File: src/rtl/wash_sequencer.sv
// Washing machine run controller: selection, run/pause/done FSM, 1 s time base,
// wash/rinse/spin phase countdown and valve/buzzer drive.
module wash_sequencer #(
  parameter int unsigned TICK_DIV = 100_000_000,
  parameter int unsigned BUZZ_SEC = 5
) (
  input  logic       clk,
  input  logic       power_light,
  input  logic       start_pause,
  input  logic       model_next,
  input  logic       water_next,
  output logic [1:0] run_state,
  output logic [2:0] current_model,
  output logic [2:0] current_water,
  output logic [1:0] current_program,
  output logic [6:0] phase_time,
  output logic [6:0] total_time,
  output logic       in_water,
  output logic       out_water,
  output logic       buzzer
);

  typedef enum logic [1:0] {
    StIdle  = 2'd0,
    StRun   = 2'd1,
    StPause = 2'd2,
    StDone  = 2'd3
  } state_e;

  localparam int unsigned CntW  = (TICK_DIV > 1) ? $clog2(TICK_DIV) : 1;
  localparam int unsigned BuzzW = (BUZZ_SEC > 0) ? $clog2(BUZZ_SEC + 1) : 1;
  localparam logic [CntW-1:0]  TickMax  = CntW'(TICK_DIV - 1);
  localparam logic [BuzzW-1:0] BuzzLoad = BuzzW'(BUZZ_SEC);

  state_e           state_q, state_d;
  logic [2:0]       model_q, model_d, water_q, water_d;
  logic [1:0]       prog_q, prog_d;
  logic [6:0]       phase_q, phase_d, total_q, total_d;
  logic [CntW-1:0]  tick_cnt_q, tick_cnt_d;
  logic [BuzzW-1:0] buzz_q, buzz_d;
  logic             buzzer_q, buzzer_d;

  logic       tick;
  logic [2:0] mask;
  logic [1:0] first_prog, next_prog;
  logic       has_next;
  logic [6:0] plan_total, w7, elapsed;

  function automatic logic [6:0] dur(input logic [1:0] prog, input logic [2:0] w);
    logic [6:0] wx;
    wx = {4'd0, w};
    case (prog)
      2'd0:    dur = 7'd9 + wx;
      2'd1:    dur = 7'd9 + (wx << 1);
      default: dur = 7'd3 + wx;
    endcase
  endfunction

  // Bit 0 wash, bit 1 rinse, bit 2 spin.
  function automatic logic [2:0] phase_mask(input logic [2:0] m);
    case (m)
      3'd0:    phase_mask = 3'b111;
      3'd1:    phase_mask = 3'b001;
      3'd2:    phase_mask = 3'b011;
      3'd3:    phase_mask = 3'b010;
      3'd4:    phase_mask = 3'b110;
      default: phase_mask = 3'b100;
    endcase
  endfunction

  assign w7   = {4'd0, water_q};
  assign mask = phase_mask(model_q);
  assign tick = ((state_q == StRun) || (state_q == StDone)) && (tick_cnt_q == TickMax);

  always_comb begin
    first_prog = mask[0] ? 2'd0 : (mask[1] ? 2'd1 : 2'd2);
    plan_total = (mask[0] ? dur(2'd0, water_q) : 7'd0) +
                 (mask[1] ? dur(2'd1, water_q) : 7'd0) +
                 (mask[2] ? dur(2'd2, water_q) : 7'd0);
    has_next   = 1'b0;
    next_prog  = 2'd2;
    if (prog_q == 2'd0 && mask[1]) begin
      has_next  = 1'b1;
      next_prog = 2'd1;
    end else if (prog_q != 2'd2 && mask[2]) begin
      has_next  = 1'b1;
      next_prog = 2'd2;
    end
  end

  always_comb begin
    state_d    = state_q;
    model_d    = model_q;
    water_d    = water_q;
    prog_d     = prog_q;
    phase_d    = phase_q;
    total_d    = total_q;
    tick_cnt_d = tick_cnt_q;
    buzz_d     = buzz_q;
    buzzer_d   = buzzer_q;

    if (state_q == StRun || state_q == StDone) begin
      tick_cnt_d = tick ? '0 : tick_cnt_q + 1'b1;
    end

    unique case (state_q)
      StIdle: begin
        if (model_next) model_d = (model_q >= 3'd5) ? 3'd0 : model_q + 3'd1;
        if (water_next) water_d = (water_q >= 3'd5) ? 3'd1 : water_q + 3'd1;
        prog_d  = first_prog;
        phase_d = dur(first_prog, water_q);
        total_d = plan_total;
        if (start_pause) begin
          state_d    = StRun;
          tick_cnt_d = '0;
        end
      end
      StRun: begin
        if (start_pause) state_d = StPause;
        if (tick) begin
          total_d = total_q - 7'd1;
          if (phase_q > 7'd1) begin
            phase_d = phase_q - 7'd1;
          end else if (has_next) begin
            prog_d  = next_prog;
            phase_d = dur(next_prog, water_q);
          end else begin
            // Finishing the programme takes priority over a coincident pause.
            state_d  = StDone;
            phase_d  = 7'd0;
            total_d  = 7'd0;
            buzzer_d = 1'b1;
            buzz_d   = BuzzLoad;
          end
        end
      end
      StPause: begin
        if (start_pause) state_d = StRun;
      end
      StDone: begin
        if (start_pause) begin
          state_d  = StIdle;
          buzzer_d = 1'b0;
        end else if (tick) begin
          buzz_d = buzz_q - 1'b1;
          if (buzz_q <= 1) begin
            state_d  = StIdle;
            buzzer_d = 1'b0;
          end
        end
      end
      default: state_d = StIdle;
    endcase
  end

  always_ff @(posedge clk or negedge power_light) begin
    if (!power_light) begin
      state_q    <= StIdle;
      model_q    <= 3'd0;
      water_q    <= 3'd3;
      prog_q     <= 2'd0;
      phase_q    <= 7'd12;
      total_q    <= 7'd33;
      tick_cnt_q <= '0;
      buzz_q     <= '0;
      buzzer_q   <= 1'b0;
    end else begin
      state_q    <= state_d;
      model_q    <= model_d;
      water_q    <= water_d;
      prog_q     <= prog_d;
      phase_q    <= phase_d;
      total_q    <= total_d;
      tick_cnt_q <= tick_cnt_d;
      buzz_q     <= buzz_d;
      buzzer_q   <= buzzer_d;
    end
  end

  // Seconds already spent in the current phase drive the valve schedule.
  assign elapsed = dur(prog_q, water_q) - phase_q;

  always_comb begin
    in_water  = 1'b0;
    out_water = 1'b0;
    if (state_q == StRun) begin
      case (prog_q)
        2'd0: in_water = (elapsed < w7);
        2'd1: begin
          out_water = (elapsed < w7 + 7'd3);
          in_water  = (elapsed >= w7 + 7'd3) && (elapsed < (w7 << 1) + 7'd3);
        end
        default: out_water = 1'b1;
      endcase
    end
  end

  assign run_state       = state_q;
  assign current_model   = model_q;
  assign current_water   = water_q;
  assign current_program = prog_q;
  assign phase_time      = phase_q;
  assign total_time      = total_q;
  assign buzzer          = buzzer_q;

endmodule

File: config.mk
export PLATFORM = asap7
export DESIGN_NAME = wash_sequencer
export DESIGN_NICKNAME = d
export VERILOG_FILES = /design/src/rtl/wash_sequencer.sv
export SDC_FILE = /design/constraint.sdc
export NUM_CORES = 1
export LEC_CHECK = 0
export ABC_AREA = 1
export BUFFER_PORTS_ARGS = -buffer_cell BUFx3_ASAP7_75t_R
export CAP_MARGIN = 5
export CORE_MARGIN = 1
export CORE_UTILIZATION = 40
export CORNER = WC
export DETAILED_ROUTE_END_ITERATION = 10
export SYNTH_ARGS = -nofsm -noshare
export SYNTH_HDL_FRONTEND = slang
export SYNTH_SLANG_ARGS = --single-unit
File: constraint.sdc
# times in ps, capacitances in fF
create_clock -name clk -period 1000 [get_ports clk]
set_input_delay 150 -clock clk [delete_from_list [all_inputs] [get_ports clk]]
set_output_delay 150 -clock clk [all_outputs]
set_load 1 [all_outputs]
==> summary.md, run 1 <==
| Metric | Value |
|---|---|
| Setup ws final | 39.78 ps |
| Max Clk Rate | 1.041 GHz |
| CTS Buffer Depth | 2 |
| Reg power frac | 16.6% |
| Pwr Total | 455.4 uW |
| Clk sinks | 55 |
| CTS tree | done |
| VDD IR max | 1561 uV |
| DR WL/cell | 1.823 um |
| Clock transition at path regs | 53 ps |
| Async set or reset register ratio after synthesis | 100.0% |
| Post-Layout Cell Count | 725 |
| Setup WS pre-CTS | 135.3 ps |
| # diodes | 0 |
| Layout cell share with drive strength beyond 1 | 25.52% |
| Final slew viol count | 0 |
| Area leader, netlist | DFFASRHQNx1 |
| Post-DP HPWL | 1036 um |
| CP endpoint kind | output pin |
| Die width | 14.91 um |
| Synth top area cells | DFFASRHQNx1 31%, NOR2x1 7.0%, NAND2x1 6.7% |
| Mapped Avg Cell Area | 0.1227 um2 |
| CTS Hold Bufs | 0 |
| Via count | 4728 |
| Most frequent cell after synthesis | INVx1 |
| Clock skew | 8.591 ps |
| Worst hold-check path type | primary input to asynchronous set/reset pin |
| Drt total wl | 1322 um |
| Core area | 163.1 um2 |
| Initial DRC Count | 120 |
| Psw | 232.9 uW |
| Post-DRT Antenna Nets | 0 |
| Relative slew slack | 40.57% |
| Die area | 222.2 um2 |
| GP Congestion | 0.5425 |
| Ports | 32 |
| Post-layout util | 45.61% |
| Warnings from Yosys | 1 |
| Arr. time, crit path | 810 ps |
| Share of the synthesized area in the top cell type | 31.29% |
| Fin nets | 641 |
| Worst Path Max Fanout | 7 |
| DRT Pass-1 Iters | 5 |
| Area Growth Syn to Fin | 11.64% |
| Critical path type | flop to output pin |
| Vias in the first global route | 4512 |
| Grt ovf | 0 |
| Rows | 47 |
| Clk pwr share | 6.2% |
| CTS H-tree depth | 2 |
| Worst Setup Start Kind | flop |
| Setup violators final | 0 |
| Placed insts | 711 |
| Power Internal | 221.7 uW |
| Sequential fraction of the synthesis area | 31.29% |
| CP required | 850 ps |
| Tightest Pin Transition | 190.2 ps |
| Max Cap Violations | 0 |
| Status | finished clean |
| DRC Markers | 0 |
| Period minus WS final | 960.2 ps |
| Initial core utilization | 40.85% |
| Synthesized area | 66.63 um2 |
| First-pass GRT wire length | 2188 um |
| PortBufs | 31 |
| Tcrit/Tclk final | 96.02% |
| Top cells by count, synth | 80 x INVx1, 55 x DFFASRHQNx1, 53 x NOR2x1, 51 x NAND2x1, 43 x AND3x1 |
| Die Y | 14.91 um |
| Largest net degree at the start of global routing | 29 |
| Mean number of vias per cell | 6.521 |
| Primary FF master, synth | DFFASRHQNx1 |
| Total CTS buffers | 5 |
| Final Hold Viols | 0 |
| Combinational share of power | 77.2% |
| Library cells used by synthesis | 44 |
| Tot GR Track Use | 7.392% |
| Synth Instances | 543 |
| CTS root buf | BUFx4 |
| Pwr Density | 6122 mW/mm2 |
| Cell leakage power | 736.4 nW |
| Sw Ratio | 51.14% |
| Seq cells post-synth | 55 |
| Clock latency on the worst-skew pair | 92 ps |
==> timing repair <==
| item | in CTS | in global routing |
|---|---|---|
| setup buffers | 0 | 6 |
| endpoints found under the setup margin | 0 | 1 |
| gates resized for setup | 0 | 1 |
==> kinds of logic (layout without fill, tap and decap cells) <==
family,count (synthesis),in the layout,synth area share (%)
adder cells (fa/ha/maj),11,11,2.823
AO/OA/AOI/OAI,125,125,20.31
AND/OR/NAND/NOR,218,218,31.03
XOR/XNOR,19,19,4.617
buffers and inverters,114,148,9.869
other,1,55,0.06565
flip-flops,55,55,31.29
==> per-stage QoR <==
step,area (um2),hold slack (ps),TNS [ps]
finish,74.39,63.20,0
global route,74.39,60.55,-0.2695
CTS,73.89,64.84,0
detailed placement,73.05,83.55,0
global placement,73.05,82.95,0
floorplan,68.99,79.95,0
==> per-layer routing <==
layer	up-vias	wire length [um]	track usage (%)
M1	1852	-	-
M2	2661	517	16.86
M3	188	699	15.91
M4	27	85	1.667
M5	0	20	1.224
M6	0	0	0
M7	-	0	0
==> placed cells by master, fill, tap and decap left out, drive strengths merged, types with 6 or more instances in the layout <==
cell type   n
OA21       20
AND2       31
FA          6
XOR2       16
AO21       40
BUF        50
DFFASRHQN  55
INV        98
NAND3       8
AOI21      24
NAND2      57
OR3         8
TIEHI      55
NOR2       56
AND3       44
OAI21      22
==> worst paths after layout <==
path                                                     start                   endpoint  slack, ps  depth (start not counted)
worst max-delay path            current_program[1]$_DFFE_PN0P_                   in_water         40                         14
worst min-delay path                               power_light  total_time[4]$_DFFE_PN0P_         63                          1
worst max register to register    current_water[0]$_DFFE_PN1P_  total_time[4]$_DFFE_PN0P_        337                         12
worst min register to register       total_time[6]$_DFFE_PN0P_  total_time[6]$_DFFE_PN0P_         82                          1
max in group asynchronous                          power_light    tick_cnt_q[5]$_DFF_PN0_        754                          2
min in group clk                     total_time[6]$_DFFE_PN0P_  total_time[6]$_DFFE_PN0P_         82                          1
==> critical path, cell delays in order (launching register included) <==
cell and delay (ps):
DFFASRHQNx1 117, BUFx2 61, NAND2x1 36, OAI21x1 27, INVx1 28, NAND2x1 22
FAx1 59, FAx1 111, INVx1 50, MAJx2 56, MAJx2 44, NAND3x1 35
NAND2x1 21, AOI21x1 18, BUFx3 32
==> flip-flops by register name, summed over array words and instances (netlist names) <==
signal / flops
total_time: 7
run_state: 2
current_model: 3
phase_time: 7
buzz_q: 3
tick_cnt_q: 27
current_water: 3
current_program: 2
buzzer: 1
==> layout make-up <==
| class | count | area [um2] |
|---|---|---|
| multi-input combinational | 373 | 39.22 |
| tie | 55 | 2.406 |
| clock inverter | 3 | 0.3353 |
| inverter | 95 | 4.593 |
| fill | 884 | 88.70 |
| clock buffer | 5 | 0.5103 |
| timing repair buffer | 45 | 3.732 |
| tap | 94 | 2.741 |
| sequential | 55 | 20.85 |
==> power groups by stage <==
stage               sequential, mW  clock [mW]  combinational [mW]
floorplan                   0.0693           0               0.315
detailed placement          0.0769           0               0.346
CTS                         0.0756      0.0287               0.346
global placement            0.0766           0               0.343
finish                      0.0755      0.0282               0.352
global route                0.0768      0.0306               0.370
Note: power is estimated with default switching activity, not from simulation.
==> inputs of run 2 (changes only) <==
==> constraint.sdc (replaced) <==
# times in ps, capacitances in fF
create_clock -name clk -period 1000 [get_ports clk]
set_input_delay 50 -clock clk [delete_from_list [all_inputs] [get_ports clk]]
set_output_delay 50 -clock clk [all_outputs]
set_load 1 [all_outputs]
==> summary.md, run 2 (synthesized netlist as in run 1, its figures left out) <==
| Metric | Value |
|---|---|
| Status | finished with violations |
| Failing checks | negative hold slack |
| Relative slew slack | 40.63% (+0.059 points) |
| Worst Setup Start Kind | flop |
| Largest register FFs | 27 (unchanged) |
| Setup violators final | 0 (unchanged) |
| Fin nets | 633 (-1.2%) |
| Max Clk Rate | 1.076 GHz (+3.3%) |
| Worst Hold Slack | -2.850 ps (-66.05 ps) |
| Vias in the first global route | 4329 (-4.1%) |
| Final slew viol count | 0 (unchanged) |
| Largest net degree at the start of global routing | 37 (+28%) |
| Cell leakage power | 727.5 nW (-1.2%) |
| Drt total wl | 1303 um (-1.4%) |
| Post-Layout Cell Count | 717 (-1.1%) |
| Tot GR Track Use | 7.186% (-0.21 points) |
| Pwr Total | 447.3 uW (-1.8%) |
| GP Congestion | 0.5486 (+1.1%) |
| Post-DRT Antenna Nets | 0 (unchanged) |
| First-pass GRT wire length | 2123 um (-3.0%) |
| Initial core utilization | 40.85% (unchanged) |
| Layout cell share with drive strength beyond 1 | 24.40% (-1.1 points) |
| CTS H-tree depth | 2 (unchanged) |
| Initial DRC Count | 101 (-16%) |
| CP Launch Point | current_program[1]$_DFFE_PN0P_ |
| Worst Path Max Fanout | 8 (+1) |
| Area Growth Syn to Fin | 11.01% |
| Critical path type | flop to output pin |
| Max Cap Violations | 0 (unchanged) |
| Placed cell area | 72.75 um2 (-0.40%) |
| Mean number of vias per cell | 6.548 (+0.41%) |
| Power Internal | 216.1 uW (-2.5%) |
| Rows | 47 (unchanged) |
| Multi-input logic area | 39.16 um2 (-0.15%) |
| CP max stage delay | 156 ps (+39 ps) |
| VDD IR max | 1591 uV (+1.9%) |
| Arr. time, crit path | 879 ps (+69 ps) |
| Total CTS buffers | 5 (unchanged) |
| CTS Buffer Depth | 2 (unchanged) |
| PortBufs | 31 (unchanged) |
| Ports | 32 (unchanged) |
| Clock skew | 8.290 ps (-0.3004 ps) |
| DRC Markers | 0 (unchanged) |
| Clk pwr share | 6.3% (about the same) |
| CTS root buf | BUFx4 |
| Commonest non-fill, non-tap cell in the layout | INVx1 |
| Setup repair bufs after CTS | 0 (unchanged) |
| Cells along the critical path | INVx4, NOR2x1, NAND2x1, OAI21x1, INVx1, NAND2x1, FAx1, FAx1, INVx1, AOI21x1, AOI21x1, MAJx2, NOR2x1, NOR3x1, NAND2x1, AOI21x1, BUFx3 |
| Via count | 4695 (-0.70%) |
| CTS tree | done |
| Clock latency on the worst-skew pair | 93 ps (about the same) |
| Die area | 222.2 um2 (unchanged) |
| Final instance area | 73.96 um2 (-0.57%) |
| Crit path buf inv count | 4 (unchanged) |
| # diodes | 0 (unchanged) |
| Pwr Density | 6048 mW/mm2 (-1.2%) |
| CP required | 950 ps (+100 ps) |
| Placed insts | 707 (-0.56%) |
| Crit path max-delay family | adder cells |
| Die Y | 14.91 um (unchanged) |
| Tcrit/Tclk final | 92.94% (-3.1 points) |
| CP max-delay cell | DFFASRHQNx1 |
| Reg power frac | 17.7% (+1.1 points) |
| Final setup TNS | 0 ps (unchanged) |
| Tightest Pin Transition | 190.0 ps (-0.1883 ps) |
| Setup WS pre-CTS | 179.6 ps (+44.31 ps) |
| Final Hold Viols | 6 (+6) |
| RSZ-0062 raised after global routing | no |
| Psw | 230.4 uW (-1.1%) |
| Post-layout util | 45.35% (-0.26 points) |
| Period minus WS final | 929.4 ps (-30.83 ps) |
| Setup ws final | 70.62 ps (+30.83 ps) |
| Most frequent cells in the layout | 80 x INVx1, 55 x DFFASRHQNx1, 55 x TIEHIx1 |
| Clock transition at path regs | 51 ps (-3 ps) |
| Clk sinks | 55 (unchanged) |
| Combinational share of power | 76.0% (-1.2 points) |
| Largest register by flop count | tick_cnt_q |
| CP endpoint kind | output pin |
| FF/Latch Area | 20.85 um2 (unchanged) |
| Fillers | 873 (-1.2%) |
| Post-DP HPWL | 1018 um (-1.7%) |
| Die width | 14.91 um (unchanged) |
| Worst flop-to-flop path startpoint | current_water[0]$_DFFE_PN1P_ |
| Core area | 163.1 um2 (unchanged) |
| Worst hold-check path type | primary input to asynchronous set/reset pin |
| Grt ovf | 0 (unchanged) |
| Sw Ratio | 51.52% (+0.37 points) |
| DRT Pass-1 Iters | 4 (-1) |
| DR WL/cell | 1.817 um (-0.34%) |
## run 2: final timing paths
path	cells after the start	slack [ps]	to
worst max-delay path	17	71	in_water
worst min-delay path	2	-3	total_time[6]$_DFFE_PN0P_
worst max register to register	12	313	total_time[4]$_DFFE_PN0P_
worst min register to register	1	82	total_time[6]$_DFFE_PN0P_
max in group asynchronous	3	791	current_water[1]$_DFFE_PN1P_
min in group clk	4	12	tick_cnt_q[4]$_DFF_PN0_
## run 2: final cells by class
class                           count  area share (%)
Clock buffer                        5          0.6899
Clock inverter                      3          0.7491
Inverter                           95           6.209
Multi-Input combinational cell    373           52.95
Sequential cell                    55           28.19
Tap cell                           94           3.706
Tie cell                           55           3.253
Timing Repair Buffer               37           4.258
## run 2: worst register-to-register path: cells and delay by family, from the launching register on
| kind | cells | stage delay (ps) |
|---|---|---|
| compound gates | 2 | 38 |
| fa+ha+maj | 2 | 122 |
| buf+inv | 3 | 139 |
| flops | 1 | 127 |
| simple gates | 5 | 235 |
## run 2: timing repair
item | 4_1_cts | 5_1_grt
hold buffers | 2 | 0
resized for setup | 0 | 0
hold endpoints to repair | 33 | 0
## run 2: layer usage
metal / wire length (um) / share of wire [%] / track usage (%)
M2: 523 / 40 / 16.55
M3: 687 / 53 / 15.37
M4: 73 / 5.6 / 1.632
M5: 18 / 1.4 / 1.150
M6: 0 / 0 / 0
M7: 0 / 0 / 0
## run 2: power by group through the flow
stage | Clock (mW) | Sequential, mW | Combinational (mW)
6_report | 0.0282 | 0.0792 | 0.340
5_1_grt | 0.0306 | 0.0804 | 0.358
4_1_cts | 0.0290 | 0.0791 | 0.341
3_5_place_dp | 0 | 0.0804 | 0.340
3_3_place_gp | 0 | 0.0802 | 0.337
2_1_floorplan | 0 | 0.0693 | 0.315
==> inputs of run 3 (changes only) <==
--- a/config.mk
+++ b/config.mk
@@ -6,12 +6,12 @@
 export NUM_CORES = 1
 export LEC_CHECK = 0
 export ABC_AREA = 1
-export BUFFER_PORTS_ARGS = -buffer_cell BUFx3_ASAP7_75t_R
 export CAP_MARGIN = 5
 export CORE_MARGIN = 1
 export CORE_UTILIZATION = 40
 export CORNER = WC
 export DETAILED_ROUTE_END_ITERATION = 10
+export DONT_BUFFER_PORTS = 1
 export SYNTH_ARGS = -nofsm -noshare
 export SYNTH_HDL_FRONTEND = slang
 export SYNTH_SLANG_ARGS = --single-unit
==> summary.md, run 3 (synthesized netlist as in run 1, its figures left out) <==
| Metric | Value |
|---|---|
| Status | finished clean |
| GP Congestion | 0.5514 (+0.51%) |
| M2 Wirelength | 514 um (-1.7%) |
| Mean number of vias per cell | 6.737 (+2.9%) |
| Tcrit/Tclk final | 93.08% (+0.14 points) |
| Initial core utilization | 40.85% (unchanged) |
| Max Cap Violations | 0 (unchanged) |
| First-pass GRT wire length | 2112 um (-0.52%) |
| Reg power frac | 18.9% (+1.2 points) |
| Combinational share of power | 75.0% (-1.0 points) |
| Initial DRC Count | 125 (+24%) |
| DR WL/cell | 1.877 um (+3.3%) |
| Most frequent cells in the layout | 80 x INVx1, 55 x DFFASRHQNx1, 55 x TIEHIx1 |
| Setup violators final | 0 (unchanged) |
| Tot GR Track Use | 7.217% (+0.031 points) |
| CP endpoint kind | output pin |
| Cell leakage power | 673.9 nW (-7.4%) |
| Area Growth Syn to Fin | 7.483% |
| VDD IR max | 1613 uV (+1.4%) |
| Core area | 163.1 um2 (unchanged) |
| Largest register FFs | 27 (unchanged) |
| Max Clk Rate | 1.074 GHz (-0.15%) |
| Die Y | 14.91 um (unchanged) |
| Power Internal | 204.1 uW (-5.6%) |
| Drt total wl | 1293 um (-0.77%) |
| Post-DRT Antenna Nets | 0 (unchanged) |
| CTS Hold Bufs | 9 (+7) |
| Sink of the worst hold path | run_state[0]$_DFFE_PN0P_ |
| Rows | 47 (unchanged) |
| M4 routed WL | 94 um (+29%) |
| PortBufs | 0 (-100%) |
| Setup repair bufs after CTS | 0 (unchanged) |
| Total CTS buffers | 5 (unchanged) |
| Commonest non-fill, non-tap cell in the layout | INVx1 |
| Clk pwr share | 6.0% (-0.3 points) |
| # diodes | 0 (unchanged) |
| Fillers | 867 (-0.69%) |
| Pwr Density | 6010 mW/mm2 (-0.63%) |
| Fin nets | 606 (-4.3%) |
| CTS tree | done |
| Period minus WS final | 930.8 ps (+1.398 ps) |
| FF-to-FF End | total_time[4]$_DFFE_PN0P_ |
| Clock transition at path regs | 48 ps (-2 ps) |
| Post-DP HPWL | 992.5 um (-2.5%) |
| DRT Pass-1 Iters | 4 (unchanged) |
| CP required | 950 ps (about the same) |
| Grt ovf | 0 (unchanged) |
| CTS H-tree depth | 2 (unchanged) |
| CTS root buf | BUFx4 |
| R2R cell count | 11 (-1) |
| Worst flop-to-flop path startpoint | current_water[0]$_DFFE_PN1P_ |
| M3 Routed Length | 656 um (-4.5%) |
| RSZ-0062 raised after global routing | no |
| Layout cell share with drive strength beyond 1 | 20.84% (-3.6 points) |
| Final setup TNS | 0 ps (unchanged) |
| Hold Startpoint | start_pause |
| Vias in the first global route | 4247 (-1.9%) |
| Final slew viol count | 0 (unchanged) |
| Relative slew slack | 13.94% (-27 points) |
| Die area | 222.2 um2 (unchanged) |
| Post-layout util | 43.91% (-1.4 points) |
| Die width | 14.91 um (unchanged) |
| Worst Path Max Fanout | 16 (+8) |
| Clk sinks | 55 (unchanged) |
| Worst Setup Start Kind | flop |
| Clock skew | 6.855 ps (-1.435 ps) |
| Tightest Pin Transition | 275.4 ps (+85.41 ps) |
| CTS Buffer Depth | 2 (unchanged) |
| Clock latency on the worst-skew pair | 90 ps (-3 ps) |
| Via count | 4642 (-1.1%) |
| Arr. time, crit path | 881 ps (about the same) |
| Register-to-register setup slack | 291 ps (-22 ps) |
| Sw Ratio | 52.41% (+0.90 points) |
| Ports | 32 (unchanged) |
| Critical path type | flop to output pin |
| Worst hold-check path type | primary input to flop |
| Psw | 225.6 uW (-2.1%) |
| DRC Markers | 0 (unchanged) |
| Hold depth | 3 |
| Largest register by flop count | tick_cnt_q |
| Largest net degree at the start of global routing | 50 (+35%) |
| Final Hold Viols | 0 (-6) |
run 3: how the worst max path moves through the flow:
stage	startpoint	endpoint	slack, ps	depth (start not counted)
2_1_floorplan	current_water[0]$_DFFE_PN1P_	in_water	267	14
3_3_place_gp	current_water[0]$_DFFE_PN1P_	in_water	185	12
3_5_place_dp	current_water[0]$_DFFE_PN1P_	in_water	176	12
4_1_cts	current_water[0]$_DFFE_PN1P_	in_water	65	12
5_1_grt	current_water[0]$_DFFE_PN1P_	in_water	27	14
6_report	current_water[0]$_DFFE_PN1P_	in_water	69	12
run 3: final cells by class:
cell class | instances | area (um2) | area share [%]
tie | 55 | 2.406 | 3.359
clock inverter | 2 | 0.4228 | 0.5904
sequential | 55 | 20.85 | 29.11
inverter | 95 | 4.593 | 6.413
timing repair buffer | 10 | 0.9331 | 1.303
tap | 94 | 2.741 | 3.827
multi-input combinational | 373 | 39.16 | 54.68
clock buffer | 5 | 0.5103 | 0.7125
run 3: power by group through the flow:
stage	Clock, mW	Sequential [mW]	Combinational, mW
detailed placement	0	0.0829	0.321
finish	0.0260	0.0815	0.323
floorplan	0	0.0693	0.315
CTS	0.0266	0.0815	0.324
global placement	0	0.0824	0.319
global route	0.0282	0.0830	0.340
run 3: worst max-delay path, cell delays in order (launching register included):
cell and delay, ps:
DFFASRHQNx1 196, XNOR2x2 109, AND2x2 44, INVx1 24, NAND2x1 24, FAx1 63, FAx1 105, INVx1 48
MAJx2 56, MAJx2 43, NAND3x1 34, NAND2x1 21, AOI21x1 21
run 3: metal layers:
metal | share of wire (%) | global-route usage, %
M5 | 2.1 | 1.461
M7 | 0 | 0
M3 | 51 | 14.93
M6 | 0 | 0
M2 | 40 | 16.56
M4 | 7.3 | 2.036
run 3: through the flow:
stage	cell area (um2)	total power, mW	setup WS [ps]	hold slack [ps]	cells
3_3_place_gp	69.82	0.4014	185.3	17.35	673
5_1_grt	71.62	0.4516	26.78	3.335	689
4_1_cts	71.62	0.4322	64.77	5.662	689
6_report	71.62	0.4304	69.22	8.535	689
2_1_floorplan	68.99	0.3838	266.6	7.158	597
3_5_place_dp	69.82	0.4041	175.7	16.89	673
